`config.mk`:
```
export PLATFORM = ihp-sg13g2
export DESIGN_NAME = boot_frame_decoder
export DESIGN_NICKNAME = d
export VERILOG_FILES = /design/src/rtl/boot_frame_decoder.sv
export SDC_FILE = /design/constraint.sdc
export NUM_CORES = 1
export LEC_CHECK = 0
export BUFFER_PORTS_ARGS = -buffer_cell sg13g2_buf_2
export CAP_MARGIN = 20
export CORE_ASPECT_RATIO = 0.8
export CORE_MARGIN = 20
export CORE_UTILIZATION = 40
export DETAILED_ROUTE_END_ITERATION = 6
export PLACE_DENSITY_LB_ADDON = 0.12
export SETUP_SLACK_MARGIN = 0.05
export SLEW_MARGIN = 20
export SYNTH_ARGS = -nofsm -noshare
export SYNTH_HDL_FRONTEND = slang
export SYNTH_SLANG_ARGS = --single-unit
```
`constraint.sdc`:
```
create_clock -name clk -period 2.26 [get_ports clk]
set_clock_uncertainty 0.2 [all_clocks]
set_input_delay 0.339 -clock clk [delete_from_list [all_inputs] [get_ports clk]]
set_output_delay 0.339 -clock clk [all_outputs]
set_load 0.01 [all_outputs]
```
`src/rtl/boot_frame_decoder.sv`:
```
// Serial bootloader frame parser: checks framed commands and issues flash write/erase requests.
// Optional inter-byte timeout is compiled in with `define BOOT_DECODER_TIMEOUT_EN.
module boot_frame_decoder #(
  parameter int MAX_LEN        = 64,
  parameter int TIMEOUT_CYCLES = 500000
) (
  input  logic        clk,
  input  logic        rst_n,
  input  logic        enable,
  input  logic [7:0]  rx_data,
  input  logic        rx_valid,
  output logic        req_valid,
  input  logic        req_ready,
  output logic        req_cmd,
  output logic [23:0] req_addr,
  output logic [31:0] req_data,
  output logic [7:0]  tx_data,
  output logic        tx_valid,
  input  logic        tx_ready,
  output logic        busy,
  output logic        overrun
);

  localparam int WORDS = MAX_LEN / 4;
  localparam int AW    = (WORDS > 1) ? $clog2(WORDS) : 1;
  localparam logic [8:0] MAX_LEN_L = 9'(MAX_LEN);

  typedef enum logic [3:0] {
    S_IDLE, S_CMD, S_ADDR, S_LEN, S_PAYLOAD, S_CHK, S_CHECK, S_ISSUE, S_RESP
  } state_t;

  state_t      r_state, w_state_next;
  logic        r_rx_valid;
  logic [7:0]  r_rx_data;
  logic [7:0]  r_cmd;
  logic [23:0] r_addr;
  logic [7:0]  r_len;
  logic [7:0]  r_cnt;
  logic [7:0]  r_chk;
  logic [23:0] r_asm;
  logic [31:0] r_mem [WORDS];
  logic [7:0]  r_widx;
  logic        r_req_cmd;
  logic [23:0] r_req_addr;
  logic [31:0] r_req_data;
  logic [7:0]  r_tx_data;
  logic        r_overrun;

  logic        w_write_ok, w_erase_ok, w_ping_ok, w_frame_ok;
  logic        w_last, w_handshake, w_timeout, w_in_frame;
  logic [7:0]  w_resp_byte;
  logic [AW-1:0] w_rd_idx;
  logic        w_req_valid, w_tx_valid, w_busy;

  // Input capture stage: the FSM works on the byte latched at the rx_valid edge.
  always_ff @(posedge clk or negedge rst_n) begin
    if (!rst_n) begin
      r_rx_valid <= 1'b0;
      r_rx_data  <= 8'h00;
    end else begin
      r_rx_valid <= rx_valid & enable;
      r_rx_data  <= rx_data;
    end
  end

  assign w_in_frame = (r_state == S_CMD) || (r_state == S_ADDR) || (r_state == S_LEN) ||
                      (r_state == S_PAYLOAD) || (r_state == S_CHK);

`ifdef BOOT_DECODER_TIMEOUT_EN
  localparam int TW = $clog2(TIMEOUT_CYCLES + 1);
  logic [TW-1:0] r_idle_cnt;

  always_ff @(posedge clk or negedge rst_n) begin
    if (!rst_n)
      r_idle_cnt <= '0;
    else if (!w_in_frame || r_rx_valid)
      r_idle_cnt <= '0;
    else
      r_idle_cnt <= r_idle_cnt + 1'b1;
  end

  assign w_timeout = w_in_frame && !r_rx_valid && (r_idle_cnt == TW'(TIMEOUT_CYCLES - 1));
`else
  assign w_timeout = 1'b0;
`endif

  always_ff @(posedge clk or negedge rst_n) begin
    if (!rst_n)
      r_state <= S_IDLE;
    else
      r_state <= w_state_next;
  end

  always_comb begin
    w_state_next = r_state;
    case (r_state)
      S_IDLE:    if (r_rx_valid && r_rx_data == 8'h5A) w_state_next = S_CMD;
      S_CMD:     if (r_rx_valid) w_state_next = S_ADDR;
      S_ADDR:    if (r_rx_valid && r_cnt == 8'd2) w_state_next = S_LEN;
      S_LEN:     if (r_rx_valid) w_state_next = (r_rx_data == 8'h00) ? S_CHK : S_PAYLOAD;
      S_PAYLOAD: if (r_rx_valid && r_cnt == r_len - 8'd1) w_state_next = S_CHK;
      S_CHK:     if (r_rx_valid) w_state_next = S_CHECK;
      S_CHECK:   w_state_next = (w_frame_ok && !w_ping_ok) ? S_ISSUE : S_RESP;
      S_ISSUE:   if (w_handshake && w_last) w_state_next = S_RESP;
      S_RESP:    if (tx_ready) w_state_next = S_IDLE;
      default:   w_state_next = S_IDLE;
    endcase
    if (w_timeout)
      w_state_next = S_RESP;
    if (!enable)
      w_state_next = S_IDLE;
  end

  always_comb begin
    w_write_ok  = (r_cmd == 8'h01) && (r_len != 8'h00) && (r_len[1:0] == 2'b00) &&
                  ({1'b0, r_len} <= MAX_LEN_L) && (r_addr[1:0] == 2'b00);
    w_erase_ok  = (r_cmd == 8'h02) && (r_len == 8'h00) && (r_addr[11:0] == 12'h000);
    w_ping_ok   = (r_cmd == 8'h03) && (r_len == 8'h00);
    // Running XOR including the received checksum byte is zero for an intact frame.
    w_frame_ok  = (r_chk == 8'h00) && (w_write_ok || w_erase_ok || w_ping_ok);
    w_last      = r_req_cmd || (r_widx == {2'b00, r_len[7:2]} - 8'd1);
    w_handshake = (r_state == S_ISSUE) && req_ready;
    w_resp_byte = ((r_state == S_ISSUE) || (r_state == S_CHECK && w_frame_ok && w_ping_ok))
                  ? 8'hAA : 8'h55;
    w_rd_idx    = (r_state == S_CHECK) ? '0 : r_widx[AW-1:0] + AW'(1);
    w_req_valid = (r_state == S_ISSUE);
    w_tx_valid  = (r_state == S_RESP);
    w_busy      = (r_state != S_IDLE);
  end

  // Payload words are assembled big-endian and written once the fourth byte lands.
  always_ff @(posedge clk) begin
    if (r_state == S_PAYLOAD && r_rx_valid && r_cnt[1:0] == 2'b11 && {1'b0, r_cnt} < MAX_LEN_L)
      r_mem[r_cnt[AW+1:2]] <= {r_asm, r_rx_data};
  end

  always_ff @(posedge clk or negedge rst_n) begin
    if (!rst_n) begin
      r_cmd      <= 8'h00;
      r_addr     <= 24'h0;
      r_len      <= 8'h00;
      r_cnt      <= 8'h00;
      r_chk      <= 8'h00;
      r_asm      <= 24'h0;
      r_widx     <= 8'h00;
      r_req_cmd  <= 1'b0;
      r_req_addr <= 24'h0;
      r_req_data <= 32'h0;
      r_tx_data  <= 8'h00;
      r_overrun  <= 1'b0;
    end else begin
      if (!enable)
        r_overrun <= 1'b0;
      else if (r_rx_valid && (r_state == S_ISSUE || r_state == S_RESP))
        r_overrun <= 1'b1;

      case (r_state)
        S_CMD: if (r_rx_valid) begin
          r_cmd <= r_rx_data;
          r_chk <= r_rx_data;
          r_cnt <= 8'h00;
        end
        S_ADDR: if (r_rx_valid) begin
          r_addr <= {r_addr[15:0], r_rx_data};
          r_chk  <= r_chk ^ r_rx_data;
          r_cnt  <= r_cnt + 8'd1;
        end
        S_LEN: if (r_rx_valid) begin
          r_len <= r_rx_data;
          r_chk <= r_chk ^ r_rx_data;
          r_cnt <= 8'h00;
        end
        S_PAYLOAD: if (r_rx_valid) begin
          r_chk <= r_chk ^ r_rx_data;
          r_cnt <= r_cnt + 8'd1;
          r_asm <= {r_asm[15:0], r_rx_data};
        end
        S_CHK: if (r_rx_valid) r_chk <= r_chk ^ r_rx_data;
        S_CHECK: if (w_state_next == S_ISSUE) begin
          r_req_cmd  <= (r_cmd == 8'h02);
          r_req_addr <= r_addr;
          r_req_data <= (r_cmd == 8'h02) ? 32'h0 : r_mem[w_rd_idx];
          r_widx     <= 8'h00;
        end
        S_ISSUE: if (w_handshake && !w_last) begin
          r_widx     <= r_widx + 8'd1;
          r_req_addr <= r_req_addr + 24'd4;
          r_req_data <= r_mem[w_rd_idx];
        end
        default: ;
      endcase

      if (r_state != S_RESP && w_state_next == S_RESP)
        r_tx_data <= w_resp_byte;
    end
  end

  assign req_valid = w_req_valid;
  assign req_cmd   = r_req_cmd;
  assign req_addr  = r_req_addr;
  assign req_data  = r_req_data;
  assign tx_data   = r_tx_data;
  assign tx_valid  = w_tx_valid;
  assign busy      = w_busy;
  assign overrun   = r_overrun;

endmodule
```
`ihp-sg13g2_excerpts/config.mk`:
```
# From ihp-sg13g2/config.mk (excerpt)
# A value set with ?= is a default, which the design's own settings replace.
export DONT_USE_CELLS += \
sg13g2_lgcp_1 \
sg13g2_sighold \
sg13g2_slgcp_1 \
sg13g2_dfrbp_2
export MIN_ROUTING_LAYER    ?= Metal2
export MAX_ROUTING_LAYER    ?= Metal5
```
`ihp-sg13g2_excerpts/tech.lef`:
```
# From ihp-sg13g2/lef/sg13g2_tech.lef (excerpt)
LAYER Metal2
  TYPE ROUTING ;
  DIRECTION VERTICAL ;
  PITCH 0.48 ;
  WIDTH 0.20 ;
END Metal2
LAYER Metal3
  TYPE ROUTING ;
  DIRECTION HORIZONTAL ;
  PITCH 0.42 ;
  WIDTH 0.20 ;
END Metal3
LAYER Metal4
  TYPE ROUTING ;
  DIRECTION VERTICAL ;
  PITCH 0.48 ;
  WIDTH 0.20 ;
END Metal4
LAYER Metal5
  TYPE ROUTING ;
  DIRECTION HORIZONTAL ;
  PITCH 0.42 ;
  WIDTH 0.20 ;
END Metal5
# From ihp-sg13g2/lef/sg13g2_stdcell.lef (excerpt)
SITE CoreSite
  CLASS CORE ;
  SIZE 0.48 BY 3.78 ;
END CoreSite
```
`ihp-sg13g2_excerpts/setRC.tcl`:
```
# From ihp-sg13g2/setRC.tcl (excerpt)
# Resistance in kohm and capacitance in pF, per um of wire. Final timing uses extracted values instead.
set_layer_rc -layer Metal2 -resistance 2.53519E-03 -capacitance 1.69121E-04
set_layer_rc -layer Metal3 -resistance 1.54329E-03 -capacitance 1.82832E-04
set_layer_rc -layer Metal4 -resistance 6.31424E-04 -capacitance 1.66454E-04
set_layer_rc -layer Metal5 -resistance 6.84051E-04 -capacitance 8.57431E-05
set_wire_rc -signal -resistance 2.07259E-03 -capacitance 1.73072E-04
set_wire_rc -clock -resistance 2.48603E-03 -capacitance 1.44812E-04
```
`ihp-sg13g2_excerpts/cells.lib`:
```
/* Parts of the Liberty data used for synthesis and timing (excerpt, values as in the source). It
   holds, for a selection of cell families, the type with the most instances after synthesis of the
   first run. Some cells of the worst setup path after layout of the first run are included. Delay
   tables are given for some arcs of that path. Of an arc's conditions, only those that set its
   delay on the path are kept. Further tables are examples, with their first few index points only.
   Other cells, attributes and tables are omitted. */
/* ihp-sg13g2/lib/sg13g2_stdcell_typ_1p20V_25C.lib */
library (sg13g2_stdcell_typ_1p20V_25C) {
  delay_model : table_lookup;
  capacitive_load_unit (1,pf);
  leakage_power_unit : "1pW";
  time_unit : "1ns";
  voltage_unit : "1V";
  nom_temperature : 25;
  nom_voltage : 1.2;
  operating_conditions (sg13g2_stdcell_typ_1p20V_25C) {
    process : 1;
    temperature : 25;
    voltage : 1.2;
  }
  lu_table_template (TIMING_DELAY_7x7ds1) {
    variable_1 : input_net_transition;
    variable_2 : total_output_net_capacitance;
  }
  power_lut_template (passive_POWER_7x1ds1) {
    variable_1 : input_transition_time;
  }
  cell (sg13g2_buf_1) {
    area : 7.2576;
    cell_leakage_power : 110.317;
    pin (X) {
      direction : "output";
      function : "A";
    }
    pin (A) {
      direction : "input";
      capacitance : 0.00226339;
      rise_capacitance : 0.00229273;
      fall_capacitance : 0.00223405;
    }
  }
  cell (sg13g2_buf_2) {
    area : 9.072;
    pin (X) {
      direction : "output";
      function : "A";
      timing () {
        related_pin : "A";
        timing_sense : positive_unate;
        timing_type : combinational;
        cell_rise (TIMING_DELAY_7x7ds1) {
          index_1 ("0.0186, 0.0966, 0.174, 0.3294, 0.6408, 1.263, 2.5074");
          index_2 ("0.001, 0.0468, 0.078, 0.1296, 0.216, 0.36, 0.6");
          values ( \
            "0.0560683, 0.126202, 0.169967, 0.241918, 0.362315, 0.562233, 0.895548", \
            "0.0935084, 0.164723, 0.20844, 0.280341, 0.400506, 0.601202, 0.934418", \
            "0.117733, 0.190429, 0.234213, 0.306203, 0.42641, 0.626761, 0.960431", \
            "0.152792, 0.229717, 0.272788, 0.344359, 0.46425, 0.664215, 0.997503", \
            "0.200937, 0.287749, 0.330368, 0.401223, 0.520785, 0.719891, 1.05289", \
            "0.26609, 0.368462, 0.411913, 0.48229, 0.601108, 0.800279, 1.13212", \
            "0.354724, 0.48041, 0.528316, 0.600564, 0.719995, 0.917843, 1.24889" \
          );
        }
      }
    }
    pin (A) {
      direction : "input";
      capacitance : 0.00261926;
      rise_capacitance : 0.002663;
      fall_capacitance : 0.00257552;
    }
  }
  cell (sg13g2_dfrbpq_1) {
    area : 48.9888;
    cell_leakage_power : 510.516;
    pin (Q) {
      direction : "output";
      function : "IQ";
      timing () {
        related_pin : "CLK";
        timing_sense : non_unate;
        timing_type : rising_edge;
        cell_fall (TIMING_DELAY_7x7ds1) {
          index_1 ("0.0186, 0.0966, 0.174, 0.3294, 0.6408, 1.263, 2.5074");
          index_2 ("0.001, 0.0234, 0.039, 0.0648, 0.108, 0.18, 0.3");
          values ( \
            "0.154285, 0.209118, 0.243731, 0.300859, 0.396453, 0.555453, 0.820278", \
            "0.191894, 0.246853, 0.281603, 0.338701, 0.434144, 0.593605, 0.857955", \
            "0.217177, 0.272107, 0.306819, 0.363899, 0.459339, 0.618299, 0.883161", \
            "0.253708, 0.308658, 0.343414, 0.400468, 0.495945, 0.654813, 0.919667", \
            "0.304544, 0.359502, 0.394272, 0.451322, 0.546755, 0.705678, 0.97054", \
            "0.373717, 0.428682, 0.463415, 0.520528, 0.615938, 0.774976, 1.03977", \
            "0.460282, 0.51517, 0.549932, 0.607023, 0.702482, 0.861511, 1.12629" \
          );
        }
      }
    }
    pin (CLK) {
      direction : "input";
      capacitance : 0.00276968;
      rise_capacitance : 0.00296935;
      fall_capacitance : 0.00253673;
      internal_power () {
        rise_power (passive_POWER_7x1ds1) {
          index_1 ("0.0186, 0.0966, 0.174");
          values ( \
            "0.0110468, 0.0106605, 0.0106869" \
          );
        }
      }
    }
    pin (D) {
      direction : "input";
      capacitance : 0.00141962;
      rise_capacitance : 0.00140953;
      fall_capacitance : 0.00142972;
    }
    pin (RESET_B) {
      direction : "input";
      capacitance : 0.00508666;
      rise_capacitance : 0.00509659;
      fall_capacitance : 0.00507838;
    }
    ff (IQ,IQN) {
      clear : "RESET_B'";
      clocked_on : "CLK";
      next_state : "D";
    }
  }
  cell (sg13g2_mux2_1) {
    area : 18.144;
    cell_leakage_power : 246.339;
    pin (X) {
      direction : "output";
      function : "(!S*A0)+(S*A1)";
      timing () {
        related_pin : "S";
        timing_sense : negative_unate;
        timing_type : combinational;
        when : "(A0 * !A1)";
        cell_fall (TIMING_DELAY_7x7ds1) {
          index_1 ("0.0186, 0.0966, 0.174, 0.3294, 0.6408, 1.263, 2.5074");
          index_2 ("0.001, 0.0234, 0.039, 0.0648, 0.108, 0.18, 0.3");
          values ( \
            "0.138607, 0.204684, 0.240811, 0.299048, 0.395457, 0.555442, 0.821987", \
            "0.171992, 0.237997, 0.274246, 0.332492, 0.428918, 0.58914, 0.855724", \
            "0.193266, 0.259153, 0.295551, 0.353757, 0.450214, 0.610351, 0.876965", \
            "0.223782, 0.289763, 0.326061, 0.384371, 0.480781, 0.640974, 0.90745", \
            "0.268417, 0.334422, 0.370815, 0.429111, 0.525507, 0.685743, 0.952196", \
            "0.330238, 0.396961, 0.433315, 0.491585, 0.588106, 0.748273, 1.01484", \
            "0.412935, 0.481315, 0.517845, 0.576458, 0.672935, 0.833431, 1.0999" \
          );
        }
      }
    }
    pin (A0) {
      direction : "input";
      capacitance : 0.00278055;
      rise_capacitance : 0.00282301;
      fall_capacitance : 0.00273808;
    }
    pin (A1) {
      direction : "input";
      capacitance : 0.00288461;
      rise_capacitance : 0.0029269;
      fall_capacitance : 0.00284232;
    }
    pin (S) {
      direction : "input";
      capacitance : 0.00505031;
      rise_capacitance : 0.00509659;
      fall_capacitance : 0.00500403;
    }
  }
  cell (sg13g2_nand2_1) {
    area : 7.2576;
    cell_leakage_power : 81.2456;
    pin (Y) {
      direction : "output";
      function : "!(A*B)";
    }
    pin (A) {
      direction : "input";
      capacitance : 0.00288593;
      rise_capacitance : 0.00292764;
      fall_capacitance : 0.00284422;
    }
    pin (B) {
      direction : "input";
      capacitance : 0.00297812;
      rise_capacitance : 0.00309603;
      fall_capacitance : 0.0028602;
    }
  }
}
```
# Yosys cells after proc, flatten, opt, wreduce, memory -nomap -nowiden

Memories as Yosys holds them, arrays and structs flattened.
Index checks and enable logic that the tools add are counted.

Bits of input ports: 14
Word-level logic and storage cells: 138
Bits in writable memories: 512
Memories: 1
Register bits: 167

Reductions and logical operators: 52
Bitwise logic cells: 2
$lt $le $gt $ge: 2
Eq/ne operators: 26
Add/sub/neg operators: 6
Muxes and demuxes: 34

Memories:

| name  | words | width | rd ports | clocked after Yosys merged registers in | wr ports | RTL line | source |
|---|---|---|---|---|---|---|---|
| r_mem | 16    | 32    | 1        | 0                                       | 1        | 41       | `logic [31:0] r_mem [WORDS];` |

Operator list:

| operator              | count |
|---|---|
| $mux 32               | 3 |
| $pmux 32 s2           | 1 |
| $mux 8                | 7 |
| $mux 24               | 2 |
| $pmux 24 s2           | 1 |
| $pmux 8 s2            | 3 |
| $mux 4                | 11 |
| $pmux 4 s9            | 1 |
| $add 24x3->24 const B | 1 |
| $eq 8x2->1 const B    | 3 |
| $logic_not 8->1       | 3 |
| $logic_and 1x1->1     | 22 |
| $eq 4x3->1 const B    | 5 |
| $add 8x1->8 const B   | 2 |
| $eq 8x8->1            | 2 |
| $logic_not 12->1      | 1 |
| $ne 2x1->1 const B    | 6 |
| $reduce_and 2->1      | 5 |
| $reduce_and 3->1      | 3 |
| $eq 4x2->1 const B    | 2 |
| $eq 4x4->1 const B    | 2 |
| $eq 8x1->1 const B    | 1 |
| $eq 8x7->1 const B    | 1 |
| $le 8x7->1 const B    | 1 |
| 20 further kinds      | 33 |

# Depth between registers and ports, before layout

Gate-level depths: netlist of the first run.

Depth after elaboration: 15
Gate-level depth with buffers: 15
Depth with buffers taken out: 8

# Worst setup path after synthesis of the first run

No wires, ideal clock.

Path kind: register -> register
From: register r_len[4]
To: register r_req_data[18] (netlist: req_data[18])
Library setup time: 0.128 ns
Buffers on the path: 7
Slack: 0.422 ns
Data arrival time: 1.510 ns
Cell stages (with the launch flop): 15
Data required time: 1.932 ns
Path through: dfrbpq_1 > buf_8 > or4_1 > buf_4 > nor3_2 > nand3_1 > a221oi_1 > buf_2 > a22oi_1 > buf_4 > nand2b_1 > buf_4 > buf_16 > buf_16 > o21ai_1

Cells in the longest elaborated chain, start to end: 15
Elaborated cells on any way between the ends: 33

RTL lines:

| element                                              | RTL line | source |
|---|---|---|
| from (decl)                                          | 37       | `logic [7:0] r_len;` |
| from (signal assigned)                               | 169      | `r_len <= r_rx_data;` |
| branches (longest 14 deep; another with $sub 8x1->8) | -        |  |
| $reduce_and 3->1 (no line) (*)                       | -        |  |
| to (signal assigned)                                 | 182      | `r_req_data <= (r_cmd == 8'h02) ? 32'h0 : r_mem[w_rd_idx];` |
| to (signal assigned)                                 | 188      | `r_req_data <= r_mem[w_rd_idx];` |
| to (decl)                                            | 45       | `logic [31:0] r_req_data;` |

Mark *: on every way between the ends.
A chain may end at the register's enable or synchronous reset.

# Worst setup path in the final report of the first run

From: register r_state[0]
To: memory r_mem[13][16]

Cells in the longest elaborated chain, start to end: 6

RTL lines:

| element                        | RTL line | source |
|---|---|---|
| from (decl)                    | 32       | `state_t r_state, w_state_next;` |
| from (signal assigned)         | 91       | `r_state <= w_state_next;` |
| $eq 4x3->1                     | 133      | `if (r_state == S_PAYLOAD && r_rx_valid && r_cnt[1:0] == 2'b11 && {1'b0, r_cnt} < MAX_LEN_L)` |
| $logic_and 1x1->1 (3 in a row) | 133      |  |
| $mux 1                         | 133      |  |
| $mux 1 (not written as such)   | 134      | `r_mem[r_cnt[AW+1:2]] <= {r_asm, r_rx_data};` |
| to (decl)                      | 41       |  |

No other way between the ends.

# Cells and area after synthesis of the first run, for the excerpt's cell types

Cells by type:

| cell type                     | count | total area (µm²) |
|---|---|---|
| dfrbpq_1                      | 673   | 32969.5 |
| mux2_1                        | 644   | 11684.7 |
| buf_1                         | 198   | 1437.0 |
| nand2_1                       | 193   | 1400.7 |
| buf_2                         | 49    | 444.5 |
| types not in the excerpt (29) | 1030  | 11469.4 |
| all cells                     | 2787  | 59405.8 |

# Slew, load and delay along the final worst setup path of the first run

Loads are pin plus wire capacitance. Wire resistance can move a delay away from a plain table lookup.

Path kind: register -> register
Launch clock arrival: 0.3504 ns

Arcs:

| cell type | timing arc | edge in and out | wire delay to the input (ns) | input transition (ns) | load capacitance (pF) | cell delay (ns) |
|---|---|---|---|---|---|---|
| dfrbpq_1  | CLK -> Q   | rise -> fall    | 0.0000                       | 0.0258                | 0.0377                | 0.2438 |
| nor2_1    | B -> Y     | fall -> rise    | 0.0007                       | 0.1207                | 0.0073                | 0.1045 |
| nand3_1   | C -> Y     | rise -> fall    | 0.0000                       | 0.0908                | 0.0138                | 0.1612 |
| nor4_2    | C -> Y     | fall -> rise    | 0.0002                       | 0.1354                | 0.0208                | 0.2450 |
| nand3b_1  | C -> Y     | rise -> fall    | 0.0004                       | 0.2324                | 0.0129                | 0.1952 |
| buf_1     | A -> X     | fall -> fall    | 0.0001                       | 0.1433                | 0.0040                | 0.1052 |
| nor2_1    | A -> Y     | fall -> rise    | 0.0000                       | 0.0268                | 0.0179                | 0.1438 |
| buf_8     | A -> X     | rise -> rise    | 0.0002                       | 0.1774                | 0.0827                | 0.1505 |
| buf_2     | A -> X     | rise -> rise    | 0.0023                       | 0.0581                | 0.0917                | 0.2047 |
| mux2_1    | S -> X     | rise -> fall    | 0.0028                       | 0.1927                | 0.0060                | 0.2118 |

Data arrival time: 2.1229 ns
Data required time: 2.2822 ns
Slack: 0.1593 ns

==> impl_metrics.env, run 1 <==
export IMPL_routed_wl_metal4_um=1710
export IMPL_layout_min_cycle_time_ns=2.10
export IMPL_synth_top_area_cell="sg13g2_dfrbpq_1"
export IMPL_failed_checks="max-fanout violations"
export IMPL_core_rowCount=90
export IMPL_postSynthRegisterBits=673
export IMPL_synth_top_cell_area_share_pct=55.5
export IMPL_required_ns=2.28
export IMPL_wl_um=122000
export IMPL_drt_pass1_iter_count=4
export IMPL_dieWidth_um=471
export IMPL_finalSetupViolCount=0
export IMPL_ys_flop_type="sg13g2_dfrbpq_1"
export IMPL_drv_cap=0
export IMPL_wl_metal3_um=60000
export IMPL_crit_path_max_fanout=8
export IMPL_diodes=0
export IMPL_cts_clk_slew_worst_paths_ns=0.03
export IMPL_initial_utilization_pct=40.6
export IMPL_synthToLayoutAreaGrowth_pct=17.4
export IMPL_ys_types=34
export IMPL_end_kind="register"
export IMPL_arrival_ns=2.12
export IMPL_grt_start_max_net_pins=17
export IMPL_fp_dieArea_sq_um=181000
export IMPL_layout_commonest_cell="sg13g2_dfrbpq_1"
export IMPL_fin_nets=3605
export IMPL_class_of_the_most_critical_hold_timing_path="reg2reg"
export IMPL_routabilityCongestion=0.467
export IMPL_detailedPlacementHpwl_um=93000
export IMPL_final_core_util_pct=47.6
export IMPL_buffer_ports_inserted=82
export IMPL_power_per_cell_area_nw_per_um2=398
export IMPL_final_antenna_violating_net_count=0
export IMPL_overflow=0
export IMPL_critical_path_startpoint_type="register"
export IMPL_h_tree_depth=4
export IMPL_taps=0
export IMPL_result_of_the_run="finished, violations left"
export IMPL_worst_setup_path_type="reg2reg"
export IMPL_synth_seq_area_share_pct=55.5
export IMPL_period_share_pct=93.0
export IMPL_ios=83
export IMPL_detail_route_drc_violations=0
export IMPL_hold_violations=0
export IMPL_maxSlewHeadroom_pct=82.3
export IMPL_clock_root_buffer="sg13g2_buf_16"
export IMPL_die_height_um=385
export IMPL_antenna_violations_before_repair=0
export IMPL_top_routing_layer_in_use="Metal4"
export IMPL_tns_setup_ns=0
export IMPL_gr_usage_all_layers_pct=8.70
export IMPL_route_detailed_vias_per_inst=6.08
export IMPL_fp_coreArea_sq_um=146000
export IMPL_vias_in_the_first_global_route=23770
export IMPL_metal2Wirelength_um=60400
export IMPL_unrepaired_setup_endpoints_after_global_routing="no"
export IMPL_insertion_delay_ns=0.36
export IMPL_first_pass_grt_wire_length_um=183000
export IMPL_worst_pin_slew_ns=0.444
export IMPL_synth_cell_area_sq_um=59400
export IMPL_max_clock_freq_mhz=476
export IMPL_leading_post_synthesis_cells_by_cell_area="sg13g2_dfrbpq_1 (55%), sg13g2_mux2_1 (20%), sg13g2_buf_1 (2.4%)"
export IMPL_numClockSinks=673
export IMPL_cellLeakagePower_nw=5240
export IMPL_fanout_violations=1
export IMPL_slew_violations=0
export IMPL_mostFrequentLayoutCells="sg13g2_dfrbpq_1 (668), sg13g2_mux2_1 (644), sg13g2_tiehi (512)"
export IMPL_post_route_cells_drive_above_1_share_pct=10.2
export IMPL_final_fill_count=8163
export IMPL_wire_per_inst_um=33.9
export IMPL_ys_warnings_count=1
export IMPL_post_syn_instances=2787
export IMPL_clockBufferDepth=3
export IMPL_avgSynthCellArea_sq_um=21.3
export IMPL_vdd_ir_drop_max_mv=7.99
export IMPL_drt_initial_drc_count=769
export IMPL_dr_total_vias=21918
export IMPL_number_of_cts_inserted_buffers=102
export IMPL_tritoncts="built"
Yosys cell counts (2+ instances only):
cell type / number
sg13g2_a221oi_1: 13
sg13g2_buf_16: 2
sg13g2_buf_8: 40
sg13g2_nor4_1: 13
sg13g2_or3_1: 31
sg13g2_mux2_1: 644
sg13g2_buf_4: 37
sg13g2_mux4_1: 28
sg13g2_dfrbpq_1: 673
sg13g2_nor2b_1: 48
sg13g2_a21oi_1: 103
sg13g2_nand3b_1: 5
sg13g2_o21ai_1: 148
sg13g2_a21o_1: 16
sg13g2_nor4_2: 2
sg13g2_and3_1: 36
sg13g2_nand2_1: 193
sg13g2_xor2_1: 13
sg13g2_nor3_2: 4
sg13g2_buf_2: 49
sg13g2_or2_1: 36
sg13g2_or4_1: 2
sg13g2_nor3_1: 50
sg13g2_buf_1: 198
sg13g2_nand2b_1: 19
sg13g2_and4_1: 2
sg13g2_nor2_1: 151
sg13g2_inv_1: 40
sg13g2_nand3_1: 26
sg13g2_xnor2_1: 16
sg13g2_nand4_1: 47
sg13g2_a22oi_1: 82
sg13g2_and2_1: 19
layout make-up:
| class | instances | area, sq um | area share, % |
|---|---|---|---|
| flip-flops and latches | 673 | 33000 | 47.3 |
| multi-input cells | 1747 | 22800 | 32.7 |
| clock inverters | 1 | 5.44 | 0.00780 |
| repair buffers | 515 | 4880 | 7.00 |
| tie cells | 512 | 3720 | 5.33 |
| clock buffers | 114 | 5170 | 7.41 |
| inverters | 40 | 220 | 0.315 |
state kept, by name, indices dropped and copies added, names as in the netlist, 2 cells and up:
register,count
r_rx_data,8
r_asm,24
r_widx,8
r_state,4
r_cnt,8
req_addr,24
r_len,8
req_data,32
r_cmd,8
tx_data,2
r_addr,24
r_mem,512
r_chk,8
per-stage QoR:
stage          hold WS, ns  area, sq um  setup slack [ns]  std cells  power, W
6_report            0.0739        69800             0.159       3602    0.0278
5_1_grt             0.0438        69800            0.0325       3602    0.0284
4_1_cts            0.00698        69600            0.0506       3587    0.0278
3_5_place_dp        0.0680        64200             0.112       3461    0.0168
3_3_place_gp        0.0700        64200             0.108       3461    0.0168
2_1_floorplan       0.0714        63100             0.422       3298    0.0166
path summary, 6_finish.rpt:
| path | startpoint | depth (start not counted) | end | slack (ns) |
|---|---|---|---|---|
| min in group asynchronous | rst_n | 2 | r_addr[12]$_DFFE_PN0P_ | 0.19 |
| max in group asynchronous | rst_n | 3 | r_cmd[2]$_DFFE_PN0P_ | 1.19 |
| worst min-delay path | req_addr[0]$_DFFE_PN0P_ | 1 | req_addr[0]$_DFFE_PN0P_ | 0.07 |
| worst max-delay path | r_state[0]$_DFF_PN0_ | 9 | r_mem[13][16]$_DFFE_PP_ | 0.16 |
| worst max register to register | r_state[0]$_DFF_PN0_ | 9 | r_mem[13][16]$_DFFE_PP_ | 0.16 |
| worst min register to register | req_addr[0]$_DFFE_PN0P_ | 1 | req_addr[0]$_DFFE_PN0P_ | 0.07 |
per-layer routing:
metal   vias up  global-route usage, %
Metal1    11393                      -
Metal2    10269                   19.4
Metal4        0                 0.0690
Metal5        -                      0
Metal3      256                   15.6
logic make-up (layout without fill, tap and decap cells):
family	count (synthesis)	in the layout	share of synthesized area, %
compound gates	362	362	5.99
xor+xnor	29	29	0.709
buf+inv	366	670	6.18
flops	673	673	55.5
mux	672	672	21.5
other cells	1	512	0.0122
simple gates	684	684	10.1
repair_timing:
| action | 4_1_cts | 5_1_grt |
|---|---|---|
| cloned | 0 | 0 |
| pin swaps | 0 | 9 |
| hold buffers | 11 | 0 |
| hold endpoints to repair | 11 | 0 |
| setup endpoints to repair | 1 | 141 |
| setup buffers | 0 | 15 |
| resized for setup | 5 | 21 |
power breakdown:
part	switching (W)	total (W)	internal, W
Clock	0.00370	0.0110	0.00731
Combinational	0.000357	0.000531	0.000173
Sequential	0.0000399	0.0162	0.0162
worst max-delay path, cell delays in order, from the launching register on:
cell and delay (ns):
sg13g2_dfrbpq_1 0.24, sg13g2_nor2_1 0.10, sg13g2_nand3_1 0.16, sg13g2_nor4_2 0.24, sg13g2_nand3b_1 0.20, sg13g2_buf_1 0.11
sg13g2_nor2_1 0.14, sg13g2_buf_8 0.15, sg13g2_buf_2 0.20, sg13g2_mux2_1 0.21
Power figures use the tool's default switching activity.
==> inputs of run 2 (changes only) <==
--- a/config.mk
+++ b/config.mk
@@ -9,7 +9,7 @@
 export CAP_MARGIN = 20
 export CORE_ASPECT_RATIO = 0.8
 export CORE_MARGIN = 20
-export CORE_UTILIZATION = 40
+export CORE_UTILIZATION = 45
 export DETAILED_ROUTE_END_ITERATION = 6
 export PLACE_DENSITY_LB_ADDON = 0.12
 export SETUP_SLACK_MARGIN = 0.05
==> constraint.sdc (replaced) <==
create_clock -name clk -period 2.26 [get_ports clk]
set_clock_uncertainty 0.2 [all_clocks]
set_input_delay 0.226 -clock clk [delete_from_list [all_inputs] [get_ports clk]]
set_output_delay 0.226 -clock clk [all_outputs]
set_load 0.01 [all_outputs]
==> run 2 against run 1 <==
  * The run still ends with max-fanout violations unresolved
  * First-iteration DRC count increased by 2.9%
  * Sequential power about the same
  * Sequential cell count unchanged
==> impl_metrics.env, run 2 (synthesized netlist as in run 1, its figures left out) <==
export IMPL_end_kind="register"
export IMPL_buffer_ports_inserted=82
export IMPL_drv_cap=0
export IMPL_clock_root_buffer="sg13g2_buf_16"
export IMPL_ios=83
export IMPL_failed_checks="max-fanout violations"
export IMPL_cpLargestDelayFamily="simple AND/OR/NAND/NOR gates"
export IMPL_insertion_delay_ns=0.35
export IMPL_grt_start_max_net_pins=17
export IMPL_dieWidth_um=446
export IMPL_vias_in_the_first_global_route=23879
export IMPL_fp_coreArea_sq_um=130000
export IMPL_finalSetupViolCount=0
export IMPL_synthToLayoutAreaGrowth_pct=17.6
export IMPL_total_stage_count_of_the_critical_path=11
export IMPL_slew_violations=0
export IMPL_arrival_ns=2.11
export IMPL_cellLeakagePower_nw=4240
export IMPL_diodes=0
export IMPL_taps=0
export IMPL_critical_path_startpoint_type="register"
export IMPL_antenna_violations_before_repair=0
export IMPL_post_route_cells_drive_above_1_share_pct=9.68
export IMPL_drt_pass1_iter_count=5
export IMPL_required_ns=2.28
export IMPL_routabilityCongestion=0.462
export IMPL_dr_total_vias=22023
export IMPL_crit_reg2reg_launch="r_len[5]$_DFFE_PN0P_"
export IMPL_multiInputGateArea_sq_um=22800
export IMPL_unrepaired_setup_endpoints_after_global_routing="yes"
export IMPL_fanout_violations=1
export IMPL_finalWorstSetupSlack_ns=0.169
export IMPL_crit_path_max_fanout=8
export IMPL_clockBufferDepth=3
export IMPL_tritoncts="built"
export IMPL_tns_setup_ns=0
export IMPL_worst_setup_path_type="reg2reg"
export IMPL_detailedPlacementHpwl_um=91800
export IMPL_class_of_the_most_critical_hold_timing_path="in2reg"
export IMPL_timing_hold_worst_endpoint="r_state[3]$_DFF_PN0_"
export IMPL_fin_nets=3609
export IMPL_number_of_cts_inserted_buffers=102
export IMPL_core_rowCount=85
export IMPL_min_delay_start="req_ready"
export IMPL_crit_path_largest_cell_delay_ns=0.25
export IMPL_worstReg2RegEnd="req_addr[18]$_DFFE_PN0P_"
export IMPL_largest_register_ffs=512
export IMPL_numClockSinks=673
export IMPL_pre_cts_setup_slack_ns=0.0399
export IMPL_final_antenna_violating_net_count=0
export IMPL_gr_usage_all_layers_pct=9.52
export IMPL_hold_violations=0
export IMPL_fp_dieArea_sq_um=163000
export IMPL_timing_critical_path_cells="or4_1 > buf_1 > nand2_1 > nand4_1 > a221oi_1 > a22oi_1 > buf_2 > buf_2 > buf_1 > or2_1 > a22oi_1"
export IMPL_route_detailed_vias_per_inst=6.11
export IMPL_layout_commonest_cell="sg13g2_dfrbpq_1"
export IMPL_detail_route_drc_violations=0
export IMPL_result_of_the_run="finished, violations left"
export IMPL_drt_initial_drc_count=791
export IMPL_hold_crit_depth=5
export IMPL_first_pass_grt_wire_length_um=181000
export IMPL_cts_clk_slew_worst_paths_ns=0.03
export IMPL_cpMaxStageDelayCell="sg13g2_or4_1"
export IMPL_layout_min_cycle_time_ns=2.09
export IMPL_max_clock_freq_mhz=478
export IMPL_vdd_ir_drop_max_mv=5.15
export IMPL_h_tree_depth=4
export IMPL_ff_latch_area_sq_um=33000
export IMPL_power_per_cell_area_nw_per_um2=397
export IMPL_overflow=0
export IMPL_final_fill_count=6861
export IMPL_total_power_w=0.0277
export IMPL_mostFrequentLayoutCells="sg13g2_dfrbpq_1 (673), sg13g2_mux2_1 (644), sg13g2_tiehi (512)"
export IMPL_worst_pin_slew_ns=0.421
export IMPL_wl_um=121000
export IMPL_die_height_um=365
export IMPL_period_share_pct=92.5
export IMPL_initial_utilization_pct=45.6
export IMPL_worst_path_buf_inv=4
export IMPL_reg2regPathDepth=11
export IMPL_wire_per_inst_um=33.4
export IMPL_maxSlewHeadroom_pct=83.2
export IMPL_setup_reg_to_reg_worst_slack_ns=0.17
run 2: timing repair:
item / 4_1_cts / 5_1_grt
setup buffers: 2 / 6
hold buffers: 12 / 0
hold endpoints to repair: 16 / 0
resized for setup: 1 / 17
pin swaps: 2 / 4
setup endpoints to repair: 2 / 83
run 2: cell type report:
| class | instances | area share (%) |
|---|---|---|
| flip-flops and latches | 673 | 47.2 |
| multi-input cells | 1747 | 32.6 |
| clock buffers | 114 | 7.40 |
| repair buffers | 519 | 7.14 |
| tie cells | 512 | 5.32 |
| inverters | 40 | 0.312 |
| clock inverters | 1 | 0.00779 |
run 2: worst min-delay path, delay by kind of cell:
kind                   cells  cell delay [ns]
buffers and inverters      1             0.07
and+or+nand+nor            3             0.23
AOI/OAI and AO/OA          1             0.06
run 2: how the worst max path moves through the flow:
stage,start,endpoint
detailed placement,r_widx[0]$_DFFE_PN0P_,req_data[12]$_DFFE_PN0P_
finish,r_len[5]$_DFFE_PN0P_,req_addr[18]$_DFFE_PN0P_
global placement,r_widx[0]$_DFFE_PN0P_,req_data[12]$_DFFE_PN0P_
floorplan,r_len[4]$_DFFE_PN0P_,req_data[18]$_DFFE_PN0P_
CTS,r_state[2]$_DFF_PN0_,req_valid
global route,r_widx[1]$_DFFE_PN0P_,req_data[16]$_DFFE_PN0P_
run 2: routing by layer:
metal | wire length [um] | track usage, %
Metal2 | 59500 | 21.1
Metal3 | 59400 | 17.2
Metal4 | 1780 | 0.0435
Metal5 | 0 | 0
run 2: power breakdown:
part	internal, W	switching, W
clock network	0.00731	0.00370
logic	0.000168	0.000351
registers	0.0162	0.0000445
total	0.0236	0.00410
run 2: per-stage QoR:
stage,std cells,hold WS (ns),area (sq um),util [%]
floorplan,3298,0.0582,63100,-
global placement,3471,0.0676,64400,49.4
detailed placement,3471,0.0675,64400,49.4
CTS,3600,0.00740,69700,53.5
global route,3606,0.0356,69900,53.6
finish,3606,0.0697,69900,53.6
==> inputs of run 3 (changes only) <==
--- a/config.mk
+++ b/config.mk
@@ -5,6 +5,7 @@
 export SDC_FILE = /design/constraint.sdc
 export NUM_CORES = 1
 export LEC_CHECK = 0
+export ABC_AREA = 1
 export BUFFER_PORTS_ARGS = -buffer_cell sg13g2_buf_2
 export CAP_MARGIN = 20
 export CORE_ASPECT_RATIO = 0.8
==> run 3 against run 2 <==
  * The run still ends with max-fanout violations unresolved
  * Critical path type unchanged
  * Via count increased by 21%
  * Critical path depth up 5
  * Global-route usage increased by 0.74 points
  * Register-to-register slack about the same
  * Area after synthesis decreased by 1.3%
  * Clock power barely moved
  * Critical endpoint is now req_data[1]$_DFFE_PN0P_
  * Largest cell class unchanged
  * Final cell count increased by 30%
  * Sequential cell count unchanged
  * Clock-buffer cell count did not move
==> impl_metrics.env, run 3 <==
export IMPL_result_of_the_run="finished, violations left"
export IMPL_failed_checks="max-fanout violations"
export IMPL_ios=83
export IMPL_total_power_w=0.0283
export IMPL_max_clock_freq_mhz=475
export IMPL_synth_top_area_cell="sg13g2_dfrbpq_1"
export IMPL_timing_critical_path_cells="inv_1 > o21ai_1 > nand2_1 > nor2_2 > inv_1 > buf_8 > buf_8 > nand2b_1 > nand3_1 > nand3_1 > nand3_1 > o21ai_1 > buf_2 > nand3_1 > buf_1 > o21ai_1"
export IMPL_drt_pass1_iter_count=5
export IMPL_antenna_violations_before_repair=0
export IMPL_drv_cap=0
export IMPL_detailedPlacementHpwl_um=98300
export IMPL_crit_path_frequent_cell="sg13g2_nand3_1"
export IMPL_numClockSinks=673
export IMPL_avgSynthCellArea_sq_um=15.8
export IMPL_ys_flop_type="sg13g2_dfrbpq_1"
export IMPL_layout_min_cycle_time_ns=2.10
export IMPL_worst_setup_path_type="reg2reg"
export IMPL_slew_violations=0
export IMPL_overflow=0
export IMPL_worst_path_buf_inv=6
export IMPL_vias_in_the_first_global_route=27410
export IMPL_fp_dieArea_sq_um=161000
export IMPL_detail_route_drc_violations=0
export IMPL_diodes=0
export IMPL_critical_path_startpoint_type="register"
export IMPL_core_rowCount=84
export IMPL_finalSetupViolCount=0
export IMPL_dpl_cell_count=4559
export IMPL_commonest_cells_in_the_netlist="sg13g2_o21ai_1 (863), sg13g2_nand2_1 (686), sg13g2_dfrbpq_1 (673)"
export IMPL_maxSlewHeadroom_pct=85.4
export IMPL_fin_nets=4699
export IMPL_synth_cell_area_sq_um=58600
export IMPL_arrival_ns=2.13
export IMPL_routabilityCongestion=0.462
export IMPL_buffer_ports_inserted=82
export IMPL_h_tree_depth=4
export IMPL_drt_initial_drc_count=1139
export IMPL_grt_start_max_net_pins=17
export IMPL_required_ns=2.28
export IMPL_power_per_cell_area_nw_per_um2=399
export IMPL_final_antenna_violating_net_count=0
export IMPL_leading_post_synthesis_cells_by_cell_area="sg13g2_dfrbpq_1 (56%), sg13g2_o21ai_1 (13%), sg13g2_nand2_1 (8.5%)"
export IMPL_layout_commonest_cell="sg13g2_o21ai_1"
export IMPL_synthToLayoutAreaGrowth_pct=20.9
export IMPL_crit_path_max_fanout=7
export IMPL_post_route_cells_drive_above_1_share_pct=8.92
export IMPL_cpMaxStageDelayCell="sg13g2_dfrbpq_1"
export IMPL_die_height_um=363
export IMPL_clock_root_buffer="sg13g2_buf_16"
export IMPL_wire_per_inst_um=27.5
export IMPL_crit_path_largest_cell_delay_ns=0.22
export IMPL_hold_violations=0
export IMPL_unrepaired_setup_endpoints_after_global_routing="yes"
export IMPL_post_syn_instances=3704
export IMPL_ys_warnings_count=1
export IMPL_wl_um=129000
export IMPL_gr_usage_all_layers_pct=10.3
export IMPL_period_share_pct=93.1
export IMPL_synth_top_cell_area_share_pct=56.2
export IMPL_postSynthRegisterBits=673
export IMPL_class_of_the_most_critical_hold_timing_path="reg2reg"
export IMPL_route_detailed_vias_per_inst=5.69
export IMPL_cpLargestDelayFamily="simple AND/OR/NAND/NOR gates"
export IMPL_dr_total_vias=26739
export IMPL_first_pass_grt_wire_length_um=194000
export IMPL_ys_types=33
export IMPL_cellLeakagePower_nw=3960
export IMPL_taps=0
export IMPL_number_of_cts_inserted_buffers=102
export IMPL_post_synth_top_count_cell="sg13g2_o21ai_1"
export IMPL_tritoncts="built"
export IMPL_vdd_ir_drop_max_mv=10.9
export IMPL_worst_pin_slew_ns=0.366
export IMPL_dieWidth_um=444
export IMPL_finalNonFillerCells=4696
export IMPL_clockBufferDepth=3
export IMPL_end_kind="register"
export IMPL_insertion_delay_ns=0.35
export IMPL_initial_utilization_pct=45.8
export IMPL_largest_register_ffs=512
export IMPL_mostFrequentLayoutCells="sg13g2_o21ai_1 (863), sg13g2_nand2_1 (684), sg13g2_dfrbpq_1 (671)"
export IMPL_fanout_violations=1
export IMPL_synth_seq_area_share_pct=56.2
export IMPL_cts_clk_slew_worst_paths_ns=0.02
export IMPL_fp_coreArea_sq_um=128000
run 3: changes by cell type after synthesis, sizes merged, moves of 77 or more:
cell	previous run	this run
inv	40	272
a22oi	82	5
mux2	644	25
nand2b	19	108
a21oi	103	196
nand3	26	230
o21ai	148	863
nand2	193	694
run 3: per-stage QoR:
stage / cell area (sq um) / TNS (ns) / hold slack (ns) / util (%) / worst slack (ns)
after floorplan: 62400 / 0 / 0.0582 / - / 0.467
after global placement: 65300 / -0.00692 / 0.0705 / 51.0 / -0.00692
after detailed placement: 65300 / 0 / 0.0689 / 51.0 / 0.0275
after CTS: 70700 / 0 / 0.0767 / 55.2 / 0.0457
after global routing: 70900 / 0 / 0.0846 / 55.4 / 0.0155
final: 70900 / 0 / 0.0725 / 55.4 / 0.155
run 3: area by class of cell:
type / count / area, sq um
Clock buffer: 114 / 5170
Clock inverter: 1 / 5.44
Fill cell: 7066 / 57100
Inverter: 272 / 1490
Multi-Input combinational cell: 2437 / 21100
Sequential cell: 673 / 33000
Tie cell: 512 / 3720
Timing Repair Buffer: 687 / 6430
run 3: power breakdown:
group          internal (W)  switching [W]
Sequential           0.0162      0.0000281
Combinational      0.000370       0.000747
Clock               0.00731        0.00369
run 3: repair_timing:
item,in CTS,in global routing
pin swaps,1,7
setup buffers,1,7
setup endpoints to repair,3,276
endpoints found under the hold margin,20,0
resized for setup,0,42
hold buffers,14,0
run 3: cell families (layout without fill, tap and decap cells):
family,count (synthesis),count (layout),synth area share [%]
AO/OA/AOI/OAI,1069,1069,16.6
XOR/XNOR,33,33,0.817
buffers and inverters,593,1074,7.84
flip-flops,673,673,56.2
multiplexers,25,25,0.773
other,1,512,0.0124
AND/OR/NAND/NOR,1310,1310,17.7
run 3: final timing paths:
kind                                    startpoint                 endpoint  slack [ns]  depth (start not counted)
setup / recovery             r_widx[1]$_DFFE_PN0P_  req_data[1]$_DFFE_PN0P_        0.16                         16
hold / removal             req_addr[1]$_DFFE_PN0P_  req_addr[1]$_DFFE_PN0P_        0.07                          1
setup reg to reg             r_widx[1]$_DFFE_PN0P_  req_data[1]$_DFFE_PN0P_        0.16                         16
hold reg to reg            req_addr[1]$_DFFE_PN0P_  req_addr[1]$_DFFE_PN0P_        0.07                          1
max in group asynchronous                    rst_n    r_widx[2]$_DFFE_PN0P_        0.89                          5
min in group asynchronous                    rst_n   tx_data[6]$_DFFE_PN0P_        0.35                          2
run 3: per-layer routing:
metal	track usage, %	wire length (um)	vias up
Metal4	0.0700	2540	2
Metal5	0	16	-
Metal2	22.9	63800	12151
Metal3	18.5	62800	395
Metal1	-	-	14191
